### config.mk
export PLATFORM = ihp-sg13g2
export DESIGN_NAME = dir_seq_player
export DESIGN_NICKNAME = d
export VERILOG_FILES = /design/src/rtl/dir_seq_player.sv
export SDC_FILE = /design/constraint.sdc
export NUM_CORES = 1
export LEC_CHECK = 0
export BUFFER_PORTS_ARGS = -buffer_cell sg13g2_buf_2
export CAP_MARGIN = 20
export CORE_UTILIZATION = 47
export CTS_CLUSTER_DIAMETER = 40
export DETAILED_ROUTE_END_ITERATION = 8
export PLACE_DENSITY = 0.8
export SETUP_SLACK_MARGIN = 0.02
export SLEW_MARGIN = 10
export SYNTH_ARGS = -nofsm -noshare
export SYNTH_HDL_FRONTEND = slang
export SYNTH_SLANG_ARGS = --single-unit
export TNS_END_PERCENT = 10
### constraint.sdc
create_clock -name clk -period 2.4 [get_ports clk]
set_clock_uncertainty 0.2 [all_clocks]
set_input_delay 0.24 -clock clk [delete_from_list [all_inputs] [get_ports clk]]
set_output_delay 0.24 -clock clk [all_outputs]
set_load 0.03 [all_outputs]
### src/rtl/dir_seq_player.sv
// Plays a stored 3-bit direction sequence onto a valid/ready bus, once per start pulse.
// Sequence lives in a reloadable 8x3 register file; optional idle gap after each symbol.
module dir_seq_player #(
  parameter int SEQ_LEN = 5,
  parameter int GAP     = 0
) (
  input  logic       clk,
  input  logic       reset,
  input  logic       load_en,
  input  logic [2:0] load_addr,
  input  logic [2:0] load_data,
  input  logic       start,
  input  logic       abort,
  output logic [2:0] dir_out,
  output logic       dir_valid,
  input  logic       dir_ready,
  output logic [2:0] idx_out,
  output logic       busy,
  output logic       play_done
);

  typedef enum logic [1:0] {IDLE, EMIT, GAPW, DONE} state_t;

  localparam logic [2:0] LAST     = 3'(SEQ_LEN - 1);
  localparam logic [3:0] LEN      = 4'(SEQ_LEN);
  localparam logic [3:0] GAP_LOAD = (GAP > 0) ? 4'(GAP - 1) : '0;

  state_t     r_state;
  logic [2:0] r_idx;
  logic [3:0] r_gap_cnt;
  logic [2:0] r_mem [8];

  logic w_wr;

  assign w_wr = load_en && (r_state == IDLE) && ({1'b0, load_addr} < LEN);

  always_ff @(posedge clk or posedge reset) begin
    if (reset) begin
      for (int unsigned i = 0; i < 8; i++) r_mem[i] <= '0;
      r_mem[1] <= 3'b011;
      r_mem[2] <= 3'b001;
      r_mem[3] <= 3'b010;
    end else if (w_wr) begin
      r_mem[load_addr] <= load_data;
    end
  end

  // abort outranks everything, including a transfer on the same edge
  always_ff @(posedge clk or posedge reset) begin
    if (reset) begin
      r_state   <= IDLE;
      r_idx     <= '0;
      r_gap_cnt <= '0;
    end else if (abort) begin
      r_state   <= IDLE;
      r_idx     <= '0;
      r_gap_cnt <= '0;
    end else begin
      case (r_state)
        IDLE: begin
          if (start) begin
            r_state <= EMIT;
            r_idx   <= '0;
          end
        end
        EMIT: begin
          if (dir_ready) begin
            if (r_idx == LAST) begin
              r_state <= DONE;
              r_idx   <= '0;
            end else if (GAP == 0) begin
              r_idx <= r_idx + 3'd1;
            end else begin
              r_state   <= GAPW;
              r_idx     <= r_idx + 3'd1;
              r_gap_cnt <= GAP_LOAD;
            end
          end
        end
        GAPW: begin
          if (r_gap_cnt == '0) r_state <= EMIT;
          else                 r_gap_cnt <= r_gap_cnt - 4'd1;
        end
        DONE:    r_state <= IDLE;
        default: r_state <= IDLE;
      endcase
    end
  end

  assign dir_valid = (r_state == EMIT);
  assign busy      = (r_state != IDLE);
  assign play_done = (r_state == DONE);
  assign idx_out   = r_idx;
  assign dir_out   = dir_valid ? r_mem[r_idx] : '0;

endmodule

==> Yosys cells after proc, flatten, opt, wreduce, memory -nomap -nowiden <==
Cells that the tools add are included.
{ "word_totals": {"register_bits": 33, "input_bits": 12, "output_inout_bits": 9, "elab_cells": 60} }
{ "op_classes": {"n_addsub": 2, "order_cmp": 4, "n_eq_ne": 9, "n_mux": 21, "bitwise": 2, "n_reduce_logical": 11} }
{ "ops": {"columns": ["operator", "count"], "rows": [
  ["bitwise mux 24 bit", 1],
  ["two-way mux 3 bit", 8],
  ["two-way mux 4 bit", 3],
  ["two-way mux 2 bit", 5],
  ["binary-select mux 3 bit (select 3 bit)", 1],
  ["demux 3 bit (select 3 bit)", 1],
  ["greater-or-equal comparator 4 bit (second input constant)", 2],
  ["inverter 3 -> 4 bit", 2],
  ["one-hot mux 2 bit (4 select lines)", 1],
  ["!= test 3 x 2 -> 1 bit (second input constant)", 2],
  ["!= test 3 bit (second input constant)", 2],
  ["one-hot mux 3 bit (2 select lines)", 1],
  ["== test 2 bit (second input constant)", 2],
  ["zero test 4 bit", 1],
  ["< comparator 4 x 1 -> 1 bit (second input constant)", 1],
  ["AND reduction 4 bit", 1],
  ["nonzero test 2 bit", 2],
  ["subtractor 4 x 1 -> 4 bit (second input constant)", 1],
  ["adder 3 x 1 -> 3 bit (second input constant)", 1],
  ["== test 3 bit (second input constant)", 1],
  ["logical AND 1 bit", 3],
  ["< comparator 3 bit (second input constant)", 1],
  ["AND reduction 3 bit", 1],
  ["nonzero test 3 bit", 1],
  ["other kinds (4)", 4]
]} }

==> Longest topological paths before layout <==
Gate-level depths: netlist of run 1.
{ "logic_depth": {"word_depth": 6, "ltp_mapped": 6, "mapped_depth_nobuf": 4} }

==> Worst setup path before layout of run 1 <==
Ideal clock, no wire load.
{ "synth_path": {"path_kind": "flip-flop to output port", "startpoint": "register r_idx[1], in the netlist idx_out[1]", "endpoint": "output port dir_out[0]", "arrival_time_ns": 1.040, "t_required_ns": 1.960, "setup_slack_ns": 0.920, "stages_incl_launch_ff": 5, "path_cell_list": "dfrbpq_1 buf_1 buf_1 mux2_1 o21ai_1"} }
{ "synth_via": {"elab_chain_len": 5} }
{ "synth_rtl": {"columns": ["item", "line", "rtl"], "rows": [
  ["start: declaration", "29", "logic [2:0] r_idx;"],
  ["start signal: assignment", "72", "r_idx <= r_idx + 3'd1;"],
  ["start signal: assignment", "75", "r_idx <= r_idx + 3'd1;"],
  ["inverter 3 -> 4 bit (not written as such)", "94", "assign dir_out = dir_valid ? r_mem[r_idx] : '0;"],
  ["binary-select mux 3 bit (select 3 bit)", "94", null],
  ["two-way mux 3 bit (not written as such) (2 in a row)", "94", null],
  ["two-way mux 3 bit", "94", null],
  ["end: declaration", "14", "output logic [2:0] dir_out,"]
]} }
No other way between the ends. The select of a mux whose other input is x is not followed.

==> Final worst setup path of run 1 <==
{ "layout_path": {"startpoint": "register r_state[0]", "endpoint": "output port dir_out[0]"} }
{ "layout_via": {"elab_chain_len": 2} }
{ "layout_rtl": {"columns": ["item", "line", "rtl"], "rows": [
  ["start: declaration", "28", "state_t r_state;"],
  ["start signal: assignment", "51", "r_state <= IDLE;"],
  ["start signal: assignment", "55", "r_state <= IDLE;"],
  ["start signal: assignment", "62", "r_state <= EMIT;"],
  ["== test 2 x 1 -> 1 bit", "90", "assign dir_valid = (r_state == EMIT);"],
  ["two-way mux 3 bit", "94", null]
]} }
No other way between the ends.

==> results of run 1 <==
how the worst max path moves through the flow:
stage / start / end / slack [ps] / cells after the start
2_1_floorplan: idx_out[1] / dir_out[0] / 920 / 4
3_3_place_gp: r_state[0] / dir_out[2] / 930 / 6
3_5_place_dp: r_state[0] / dir_out[0] / 860 / 6
4_1_cts: r_state[0] / dir_out[0] / 630 / 6
5_1_grt: r_state[0] / dir_out[1] / 480 / 6
6_report: r_state[0] / dir_out[0] / 630 / 6
registers in the layout (all words and copies together), names as in the netlist:
signal     count
idx_out        3
r_gap_cnt      4
r_mem         15
r_state        2
Yosys cell counts:
cell type | number | area [um2]
sg13g2_dfrbpq_1 | 24 | 1180
sg13g2_mux2_1 | 15 | 272
sg13g2_inv_1 | 14 | 76.2
sg13g2_o21ai_1 | 11 | 99.8
sg13g2_nand2_1 | 8 | 58.1
sg13g2_nor2_1 | 8 | 58.1
sg13g2_nor3_1 | 8 | 72.6
sg13g2_a21oi_1 | 7 | 63.5
sg13g2_nand2b_1 | 6 | 54.4
sg13g2_a22oi_1 | 4 | 43.4
sg13g2_nand4_1 | 4 | 43.5
sg13g2_and2_1 | 3 | 27.2
sg13g2_nor2b_1 | 3 | 27.2
sg13g2_buf_1 | 2 | 14.5
sg13g2_nor4_1 | 2 | 21.8
sg13g2_a21o_1 | 1 | 12.7
sg13g2_a221oi_1 | 1 | 14.5
sg13g2_buf_8 | 1 | 23.6
sg13g2_mux2_2 | 1 | 20.0
sg13g2_nand3_1 | 1 | 9.07
sg13g2_nor3_2 | 1 | 16.3
sg13g2_nor4_2 | 1 | 21.8
sg13g2_xor2_1 | 1 | 14.5
per-stage QoR:
stage,hold WS (ps),setup slack [ps],util,std cells
2_1_floorplan,60.4,920,-,127
5_1_grt,3.96,479,0.561,155
3_3_place_gp,73.3,932,0.550,150
4_1_cts,9.05,626,0.561,155
6_report,17.3,630,0.561,155
3_5_place_dp,78.5,862,0.550,150
worst max-delay path: cells and delay by family, from the launching register on:
kind	cells	cell delay, ps
compound gates	2	210
simple gates	2	420
flops	1	230
buf+inv	2	290
report_power, final:
| group | switching [W] | internal, W | total, W |
|---|---|---|---|
| Combinational | 0.0000501 | 0.0000533 | 0.000103 |
| Clock | 0.0000777 | 0.0000418 | 0.000120 |
| Sequential | 0.0000221 | 0.000613 | 0.000635 |
| Total | 0.000150 | 0.000708 | 0.000858 |
final cells by class:
class / count / area [um2]
inverter: 14 / 76.2
clock buffer: 5 / 45.4
sequential: 24 / 1180
fill: 242 / 1940
timing repair buffer: 26 / 225
multi-input combinational: 86 / 951
logic make-up after synthesis:
logic type,count (synthesis),synth area share
AO/OA/AOI/OAI,24,0.104
buffers and inverters,17,0.0510
AND/OR/NAND/NOR,45,0.183
flip-flops,24,0.525
multiplexers,16,0.130
XOR/XNOR,1,0.00648
routing by layer:
layer	GRT usage	vias up	wire length, um
Metal2	0.147	440	2130
Metal5	0	-	0
Metal4	0	0	72
Metal3	0.0855	14	1780
Metal1	-	517	-
==> qor_table.md, run 1 <==
| Stage | Quantity | Reported |
|---|---|---|
| run status | Run status | finished, final reports clean |
| critical path | Top fanout value on the critical path | 5 |
| sta | Count of final setup violators | 0 |
| global route | Wire length of the first global-routing pass | 6540 um |
| sta | Final count of pins violating max slew | 0 |
| routing | Via count | 971 |
| critical path | Critical Path Source Type | register |
| routing | Number of nets with antenna violations after detailed routing | 0 |
| routing | Post-Route WL | 3980 um |
| global route | Initial antenna violation count | 0 |
| pwr | Pwr/cell area | 347 mW/mm2 |
| global route | Via count of the first global-routing pass | 1023 |
| sta | Clock period minus final worst setup slack | 1770 ps |
| die | Number of cell rows | 17 |
| sta | Final Hold Vio Count | 0 |
| routing | Via density | 6.26 |
| clock network | Hold buffers post-CTS | 0 |
| critical path | CP cell instances | buf_1 > nand2b_1 > nor3_1 > a22oi_1 > o21ai_1 > buf_2 |
| routing | Detailed Route Iter0 Violations | 121 |
| die | Die footprint | 0.0108 mm2 |
| global route | Total grt overflow | 0 |
| cells and area | Area growth, synth to finish | 10.4% |
| critical path | Reg2reg start | r_state[0] |
| critical path | Worst Path Class, Setup | reg -> out |
| placement | DP Wirelength | 3270 um |
| cells and area | Commonest cells after routing, fill and taps aside | sg13g2_buf_2, sg13g2_dfrbpq_1, sg13g2_mux2_1, sg13g2_inv_1, sg13g2_o21ai_1 |
| synth | Average cell area after synthesis | 17.6 um2 |
| sta | Unrepaired setup endpoints after global routing | false |
| clock network | Total clock sinks | 24 |
| clock network | CTS Root Buffer Type | sg13g2_buf_2 |
| clock network | Total setup buffers inserted after CTS | 0 |
| clock network | TritonCTS clock tree | done |
| critical path | Reg2Reg Depth | 5 |
| sta | Slew at the pin closest to its max-slew limit | 301 ps |
| clock network | Inserted Clock Buffers | 5 |
| global route | Largest net degree at the start of global routing | 9 |
| die | Starting density of the core | 0.508 |
| worst hold path | Cells on Worst Hold Path | 2 |
| placement | Routability-driven placement congestion ratio | 0.490 |
| critical path | Endpoint class of the critical path | output port |
| synth | Register area share after synthesis | 0.525 |
| cells and area | Most common cell after layout, fill and taps aside | sg13g2_buf_2 |
| run | Maximum Capacitance Violations | 0 |
| pwr | Leakage dissipation | 133 nW |
| critical path | CP required | 1960 ps |
| clock network | Maximum buffer depth of the clock tree | 2 |
| critical path | Setup slack of the worst register-to-register path | 1010 ps |
| worst hold path | Critical hold path startpoint | abort |
| critical path | Largest stage delay, worst path | 270 ps |
| worst hold path | Worst hold-check path type | in -> reg |
| placement | Area post-placement | 0.00243 mm2 |
| worst hold path | Endpoint of the worst hold path | idx_out[0] |
| die | Boundary pin count | 21 |
| clock network | Cts repair resizes | 0 |
| clock network | Clock network latency to the later pin of the worst-skew pair | 190 ps |
| synth | Post-Synthesis Net Count | 139 |
| critical path | Capturing point of the worst reg2reg path | idx_out[2] |
| clock network | Clock-pin transition on the worst setup and hold timing paths | 70 ps |
| die | Die Height | 104 um |
| die | Placeable core region | 0.00441 mm2 |
| synth | Yosys cell types | 23 |
| synth | Syn. warnings | 1 |
| cells and area | Number of nets in the layout | 169 |
| cells and area | Antenna cells | 0 |
| synth | Post-synthesis register bit count | 24 |
| cells and area | Proportion of layout cells with a drive suffix above 1 | 0.181 |
| critical path | Signal arrival time at the worst endpoint | 1330 ps |
| placement | Port buffer count | 20 |
| sta | Worst rel slew slack | 0.880 |
| pwr | Total power draw | 0.000858 W |
| routing | Routed wirelength normalized by instance count | 25.7 um |
| pwr | Maximum resistive drop on vdd | 2.06 mV |
| critical path | Slowest CP cell | sg13g2_nor3_1 |
| synth | Cells after synthesis | 127 |
| die | Well Taps | 0 |
| sta | Part of the cycle the worst path needs | 0.737 |
| global route | Global routing usage summed across all routing layers | 0.0562 |
| routing | DRC viols | 0 |
| sta | Post-route setup TNS | 0 ps |
| sta | Number of max-fanout violations in the final report | 0 |
| routing | Number of detailed-route iterations in the first pass | 4 |
| sta | Highest Clock Rate | 565 MHz |
| synth | Combined area of all synthesized cells | 0.00224 mm2 |
| die | Width of the die | 104 um |
| clock network | Number of H-tree branching levels | 2 |
| cells and area | Final std cell area, no fill | 0.00247 mm2 |
Power figures use the tool's default switching activity.
==> run 2: changes to the inputs <==
--- a/config.mk
+++ b/config.mk
@@ -10,7 +10,7 @@
 export CORE_UTILIZATION = 47
 export CTS_CLUSTER_DIAMETER = 40
 export DETAILED_ROUTE_END_ITERATION = 8
-export PLACE_DENSITY = 0.8
+export PLACE_DENSITY = 0.83
 export SETUP_SLACK_MARGIN = 0.02
 export SLEW_MARGIN = 10
 export SYNTH_ARGS = -nofsm -noshare
==> constraint.sdc (replaced) <==
create_clock -name clk -period 1.6 [get_ports clk]
set_clock_uncertainty 0.2 [all_clocks]
set_input_delay 0.16 -clock clk [delete_from_list [all_inputs] [get_ports clk]]
set_output_delay 0.16 -clock clk [all_outputs]
set_load 0.03 [all_outputs]
==> run 2 against run 1 <==
Global-route usage is 0.058 points higher. Largest power group unchanged. Clock-buffer cell count stayed put. Die area is the same. Sequential power is 50% higher. Flip-flop and latch count is the same. Critical path type unchanged. Register-to-register slack got worse by 740 ps.
==> qor_table.md, run 2 (same netlist as run 1, synthesis figures left out) <==
| Stage | Quantity | Reported |
|---|---|---|
| critical path | Largest stage delay, worst path | 240 ps |
| run | Maximum Capacitance Violations | 0 |
| sta | Highest Clock Rate | 675 MHz |
| die | Width of the die | 104 um |
| cells and area | Area growth, synth to finish | 16.8% |
| critical path | CP cell instances | nand2b_2 > nor3_2 > a22oi_1 > o21ai_1 > buf_2 |
| routing | Post-Route WL | 4170 um |
| cells and area | Filler cell count | 231 |
| sta | Final Hold Vio Count | 0 |
| critical path | Endpoint class of the critical path | output port |
| clock network | Maximum buffer depth of the clock tree | 2 |
| cells and area | Max reg flops | 15 |
| routing | Number of detailed-route iterations in the first pass | 4 |
| die | Well Taps | 0 |
| routing | DRC viols | 0 |
| cells and area | Commonest cells after routing, fill and taps aside | sg13g2_buf_2, sg13g2_dfrbpq_1, sg13g2_mux2_1, sg13g2_inv_1, sg13g2_o21ai_1 |
| routing | Detailed Route Iter0 Violations | 59 |
| cells and area | Sequential cell area | 0.00118 mm2 |
| sta | Worst rel slew slack | 0.861 |
| critical path | Worst Path Class, Setup | reg -> out |
| sta | Post-route setup TNS | 0 ps |
| critical path | Top fanout value on the critical path | 7 |
| critical path | Critical Path Source Type | register |
| clock network | CTS Root Buffer Type | sg13g2_buf_2 |
| worst hold path | Worst hold-check path type | in -> reg |
| die | Number of cell rows | 17 |
| sta | Part of the cycle the worst path needs | 0.926 |
| sta | Unrepaired setup endpoints after global routing | false |
| sta | Count of final setup violators | 0 |
| global route | Initial antenna violation count | 0 |
| clock network | Inserted Clock Buffers | 5 |
| global route | Via count of the first global-routing pass | 1103 |
| placement | Port buffer count | 20 |
| placement | DP Wirelength | 3180 um |
| clock network | Total clock sinks | 24 |
| clock network | Clock-pin transition on the worst setup and hold timing paths | 70 ps |
| sta | Slew at the pin closest to its max-slew limit | 348 ps |
| global route | Total grt overflow | 0 |
| cells and area | Most common cell after layout, fill and taps aside | sg13g2_buf_2 |
| routing | Via density | 6.60 |
| routing | Via count | 1083 |
| sta | Smallest hold slack | 54.4 ps |
| die | Boundary pin count | 21 |
| global route | Largest net degree at the start of global routing | 9 |
| sta | Clock period minus final worst setup slack | 1480 ps |
| routing | Number of nets with antenna violations after detailed routing | 0 |
| critical path | CP Buf/Inv Count | 1 |
| cells and area | Number of nets in the layout | 178 |
| cells and area | Top register by number of flip-flops | r_mem |
| pwr | Maximum resistive drop on vdd | 3.49 mV |
| pwr | Pwr/cell area | 497 mW/mm2 |
| clock network | TritonCTS clock tree | done |
| global route | Wire length of the first global-routing pass | 6700 um |
| run status | Run status | finished, final reports clean |
| critical path | Signal arrival time at the worst endpoint | 1120 ps |
| cells and area | Proportion of layout cells with a drive suffix above 1 | 0.201 |
| pwr | Leakage dissipation | 128 nW |
| die | Placeable core region | 0.00441 mm2 |
| critical path | Slowest CP cell | sg13g2_dfrbpq_1 |
| routing | Routed wirelength normalized by instance count | 25.4 um |
| global route | Global routing usage summed across all routing layers | 0.0568 |
| clock network | Clock network latency to the later pin of the worst-skew pair | 200 ps |
| sta | Final count of pins violating max slew | 0 |
| clock network | Number of H-tree branching levels | 2 |
| die | Die Height | 104 um |
| placement | Routability-driven placement congestion ratio | 0.538 |
| die | Die footprint | 0.0108 mm2 |
| die | Starting density of the core | 0.508 |
| sta | Number of max-fanout violations in the final report | 0 |
| cells and area | Antenna cells | 0 |
| critical path | Largest delay share family, worst path | simple AND/OR/NAND/NOR gates |
| cells and area | Combined area of the multi-input logic cells | 971 um2 |
| critical path | CP required | 1240 ps |
| cells and area | Final Core Density | 0.593 |
==> run 2: metrics by stage <==
stage	power [W]	cells	instance area [um2]	setup WS, ps
2_1_floorplan	0.00107	127	2240	200
3_3_place_gp	0.00112	151	2430	295
3_5_place_dp	0.00112	151	2430	221
4_1_cts	0.00130	162	2590	75.9
5_1_grt	0.00135	164	2620	12.4
6_report	0.00130	164	2620	119
==> run 2: worst register-to-register path: cells and delay by family, from the launching register on <==
kind	cells	stage delay, ps
muxes	1	220
DFF	1	240
buffers and inverters	1	130
and+or+nand+nor	2	430
==> run 2: final timing paths <==
kind,from,end,slack (ps),cells past startpoint
setup / recovery,r_state[1],dir_out[1],120,5
hold / removal,load_en,r_mem[15],50,3
setup reg to reg,r_state[1],r_mem[19],270,4
hold reg to reg,r_mem[15],r_mem[15],90,2
max in group asynchronous,reset,r_gap_cnt[1],830,3
min in group asynchronous,reset,r_mem[10],100,2
==> run 2: metal layers <==
layer   wire, um  GRT usage  vias up
Metal1         -          -      536
Metal2      2020      0.133      519
Metal3      2010     0.0963       28
Metal4       133    0.00225        0
Metal5         0          0        -
==> run 2: area by class of cell <==
| type | instances | share of cell area |
|---|---|---|
| clock buffer | 5 | 0.0173 |
| inverter | 14 | 0.0291 |
| multi-input combinational | 86 | 0.371 |
| sequential | 24 | 0.450 |
| timing repair buffer | 35 | 0.132 |
==> run 2: repair_timing <==
item                                   CTS  global route
gates resized for setup                  2             3
setup buffers                            0             2
endpoints found under the hold margin   21             0
setup endpoints to repair                3             3
gates cloned                             0             0
hold buffers                             6             0
pin swaps                                0             1
==> run 2: report_power, final <==
group	switching (W)	internal [W]	total, W
Sequential	0.0000313	0.000920	0.000951
Combinational	0.0000782	0.0000888	0.000167
Clock	0.000120	0.0000627	0.000183
Total	0.000230	0.00107	0.00130
==> run 3: changes to the inputs <==
==> constraint.sdc (replaced) <==
create_clock -name clk -period 1.6 [get_ports clk]
set_clock_uncertainty 0.2 [all_clocks]
set_input_delay 0.32 -clock clk [delete_from_list [all_inputs] [get_ports clk]]
set_output_delay 0.32 -clock clk [all_outputs]
set_load 0.03 [all_outputs]
==> run 3 against run 2 <==
Combinational power is 4% lower. Cell area is 3.0% lower. Highest routed layer unchanged. Via count is 5.0% lower. Register-to-register slack worse by 70 ps. Maximum frequency is 4.1% lower. Final cell count is 3.0% lower.
==> qor_table.md, run 3 (same netlist as run 1, synthesis figures left out) <==
| Stage | Quantity | Reported |
|---|---|---|
| global route | Global routing usage summed across all routing layers | 0.0568 |
| critical path | Top fanout value on the critical path | 5 |
| routing | Detailed Route Iter0 Violations | 90 |
| cells and area | Antenna cells | 0 |
| run status | Run status | finished, final reports clean |
| clock network | Clock-pin transition on the worst setup and hold timing paths | 70 ps |
| pwr | Internal power | 0.00106 W |
| routing | Number of nets with antenna violations after detailed routing | 0 |
| sta | Highest Clock Rate | 647 MHz |
| routing | DRC viols | 0 |
| die | Boundary pin count | 21 |
| die | Starting density of the core | 0.508 |
| sta | Clock period minus final worst setup slack | 1550 ps |
| pwr | Leakage dissipation | 129 nW |
| global route | Wire length of the first global-routing pass | 6530 um |
| die | Width of the die | 104 um |
| sta | Slew at the pin closest to its max-slew limit | 332 ps |
| routing | Via density | 6.47 |
| die | Die Height | 104 um |
| cells and area | Most common cell after layout, fill and taps aside | sg13g2_buf_2 |
| pwr | Proportion of power drawn by combinational gates | 0.123 |
| run | Maximum Capacitance Violations | 0 |
| cells and area | Top register by number of flip-flops | r_mem |
| global route | Largest net degree at the start of global routing | 9 |
| routing | Routed wirelength normalized by instance count | 26.2 um |
| worst hold path | Worst hold-check path type | in -> reg |
| placement | DP Wirelength | 3260 um |
| critical path | Worst Path Class, Setup | reg -> out |
| placement | Port buffer count | 20 |
| clock network | TritonCTS clock tree | done |
| critical path | Endpoint class of the critical path | output port |
| critical path | Critical Path Source Type | register |
| sta | Part of the cycle the worst path needs | 0.966 |
| global route | Total grt overflow | 0 |
| die | Die footprint | 0.0108 mm2 |
| die | Placeable core region | 0.00441 mm2 |
| cells and area | Max reg flops | 15 |
| pwr | Clk network pwr share | 0.142 |
| clock network | Maximum buffer depth of the clock tree | 2 |
| sta | Number of max-fanout violations in the final report | 0 |
| routing | Post-Route WL | 4170 um |
| clock network | Total clock sinks | 24 |
| clock network | Number of H-tree branching levels | 2 |
| critical path | CP required | 1080 ps |
| global route | Initial antenna violation count | 0 |
| pwr | Sequential power share | 0.735 |
| sta | Final count of pins violating max slew | 0 |
| sta | Post-route setup TNS | 0 ps |
| die | Well Taps | 0 |
| sta | Unrepaired setup endpoints after global routing | true |
| critical path | Reg2Reg Depth | 4 |
| clock network | Inserted Clock Buffers | 5 |
| routing | Number of detailed-route iterations in the first pass | 4 |
| critical path | Signal arrival time at the worst endpoint | 1030 ps |
| sta | Count of final setup violators | 0 |
| sta | Final worst setup slack | 54.9 ps |
| clock network | Hold buffers post-CTS | 0 |
| sta | Worst rel slew slack | 0.868 |
| pwr | NetSw | 0.000234 W |
| cells and area | Area growth, synth to finish | 13.3% |
| cells and area | Proportion of layout cells with a drive suffix above 1 | 0.226 |
| pwr | Maximum resistive drop on vdd | 3.83 mV |
| pwr | Pwr/cell area | 511 mW/mm2 |
| cells and area | Number of nets in the layout | 173 |
| pwr | Switching Share | 0.181 |
| sta | Smallest hold slack | 84.1 ps |
| sta | Final Hold Vio Count | 0 |
| clock network | Clock network latency to the later pin of the worst-skew pair | 200 ps |
| global route | Via count of the first global-routing pass | 1035 |
| worst hold path | Cells on Worst Hold Path | 2 |
| routing | Via count | 1029 |
| placement | Routability-driven placement congestion ratio | 0.523 |
| placement | Pre-CTS setup slack | 153 ps |
| clock network | CTS Root Buffer Type | sg13g2_buf_2 |
| die | Number of cell rows | 17 |
| cells and area | Commonest cells after routing, fill and taps aside | sg13g2_buf_2, sg13g2_dfrbpq_1, sg13g2_mux2_1, sg13g2_inv_1, sg13g2_o21ai_1 |
==> run 3: area by class of cell <==
cell class                 instances  area, um2
inverter                          14       76.2
multi-input combinational         86        974
timing repair buffer              30        261
sequential                        24       1180
fill                             240       1870
clock buffer                       5       45.4
==> run 3: power groups by stage <==
stage | clock [W] | combinational [W] | sequential [W]
after floorplan | 0 | 0.000112 | 0.000956
after detailed placement | 0 | 0.000158 | 0.000968
after global placement | 0 | 0.000152 | 0.000963
after global routing | 0.000221 | 0.000175 | 0.000956
final | 0.000184 | 0.000160 | 0.000954
after CTS | 0.000189 | 0.000159 | 0.000953
==> run 3: worst paths after layout <==
check	from	end	slack, ps
max	r_state[1]	dir_out[1]	50
min	load_data[1]	r_mem[13]	80
max reg2reg	r_state[0]	r_mem[17]	200
min reg2reg	r_mem[12]	r_mem[12]	100
max in group asynchronous	reset	r_gap_cnt[3]	760
min in group asynchronous	reset	r_mem[18]	150
==> run 3: metrics by stage <==
stage          cell area [um2]  cells   util  total power, W
3_5_place_dp              2440    152  0.554         0.00113
3_3_place_gp              2440    152  0.554         0.00112
5_1_grt                   2540    159  0.575         0.00135
4_1_cts                   2510    158  0.570         0.00130
6_report                  2540    159  0.575         0.00130
2_1_floorplan             2240    127      -         0.00107
==> run 3: routing by layer <==
layer	wire length, um	global-route usage
Metal2	2060	0.141
Metal3	1920	0.0909
Metal4	185	0.00225
Metal5	0	0
==> run 3: what timing repair did <==
action                     CTS  global route
pin swaps                    1             4
gates resized for setup      4             5
setup buffers                1             1
setup endpoints to repair    3             4
==> run 3: critical path, cell delays in order (launching register included) <==
cell	delay, ps
sg13g2_dfrbpq_1	190
sg13g2_nand2b_2	140
sg13g2_nor3_2	170
sg13g2_a22oi_1	110
sg13g2_o21ai_1	60
sg13g2_buf_2	140
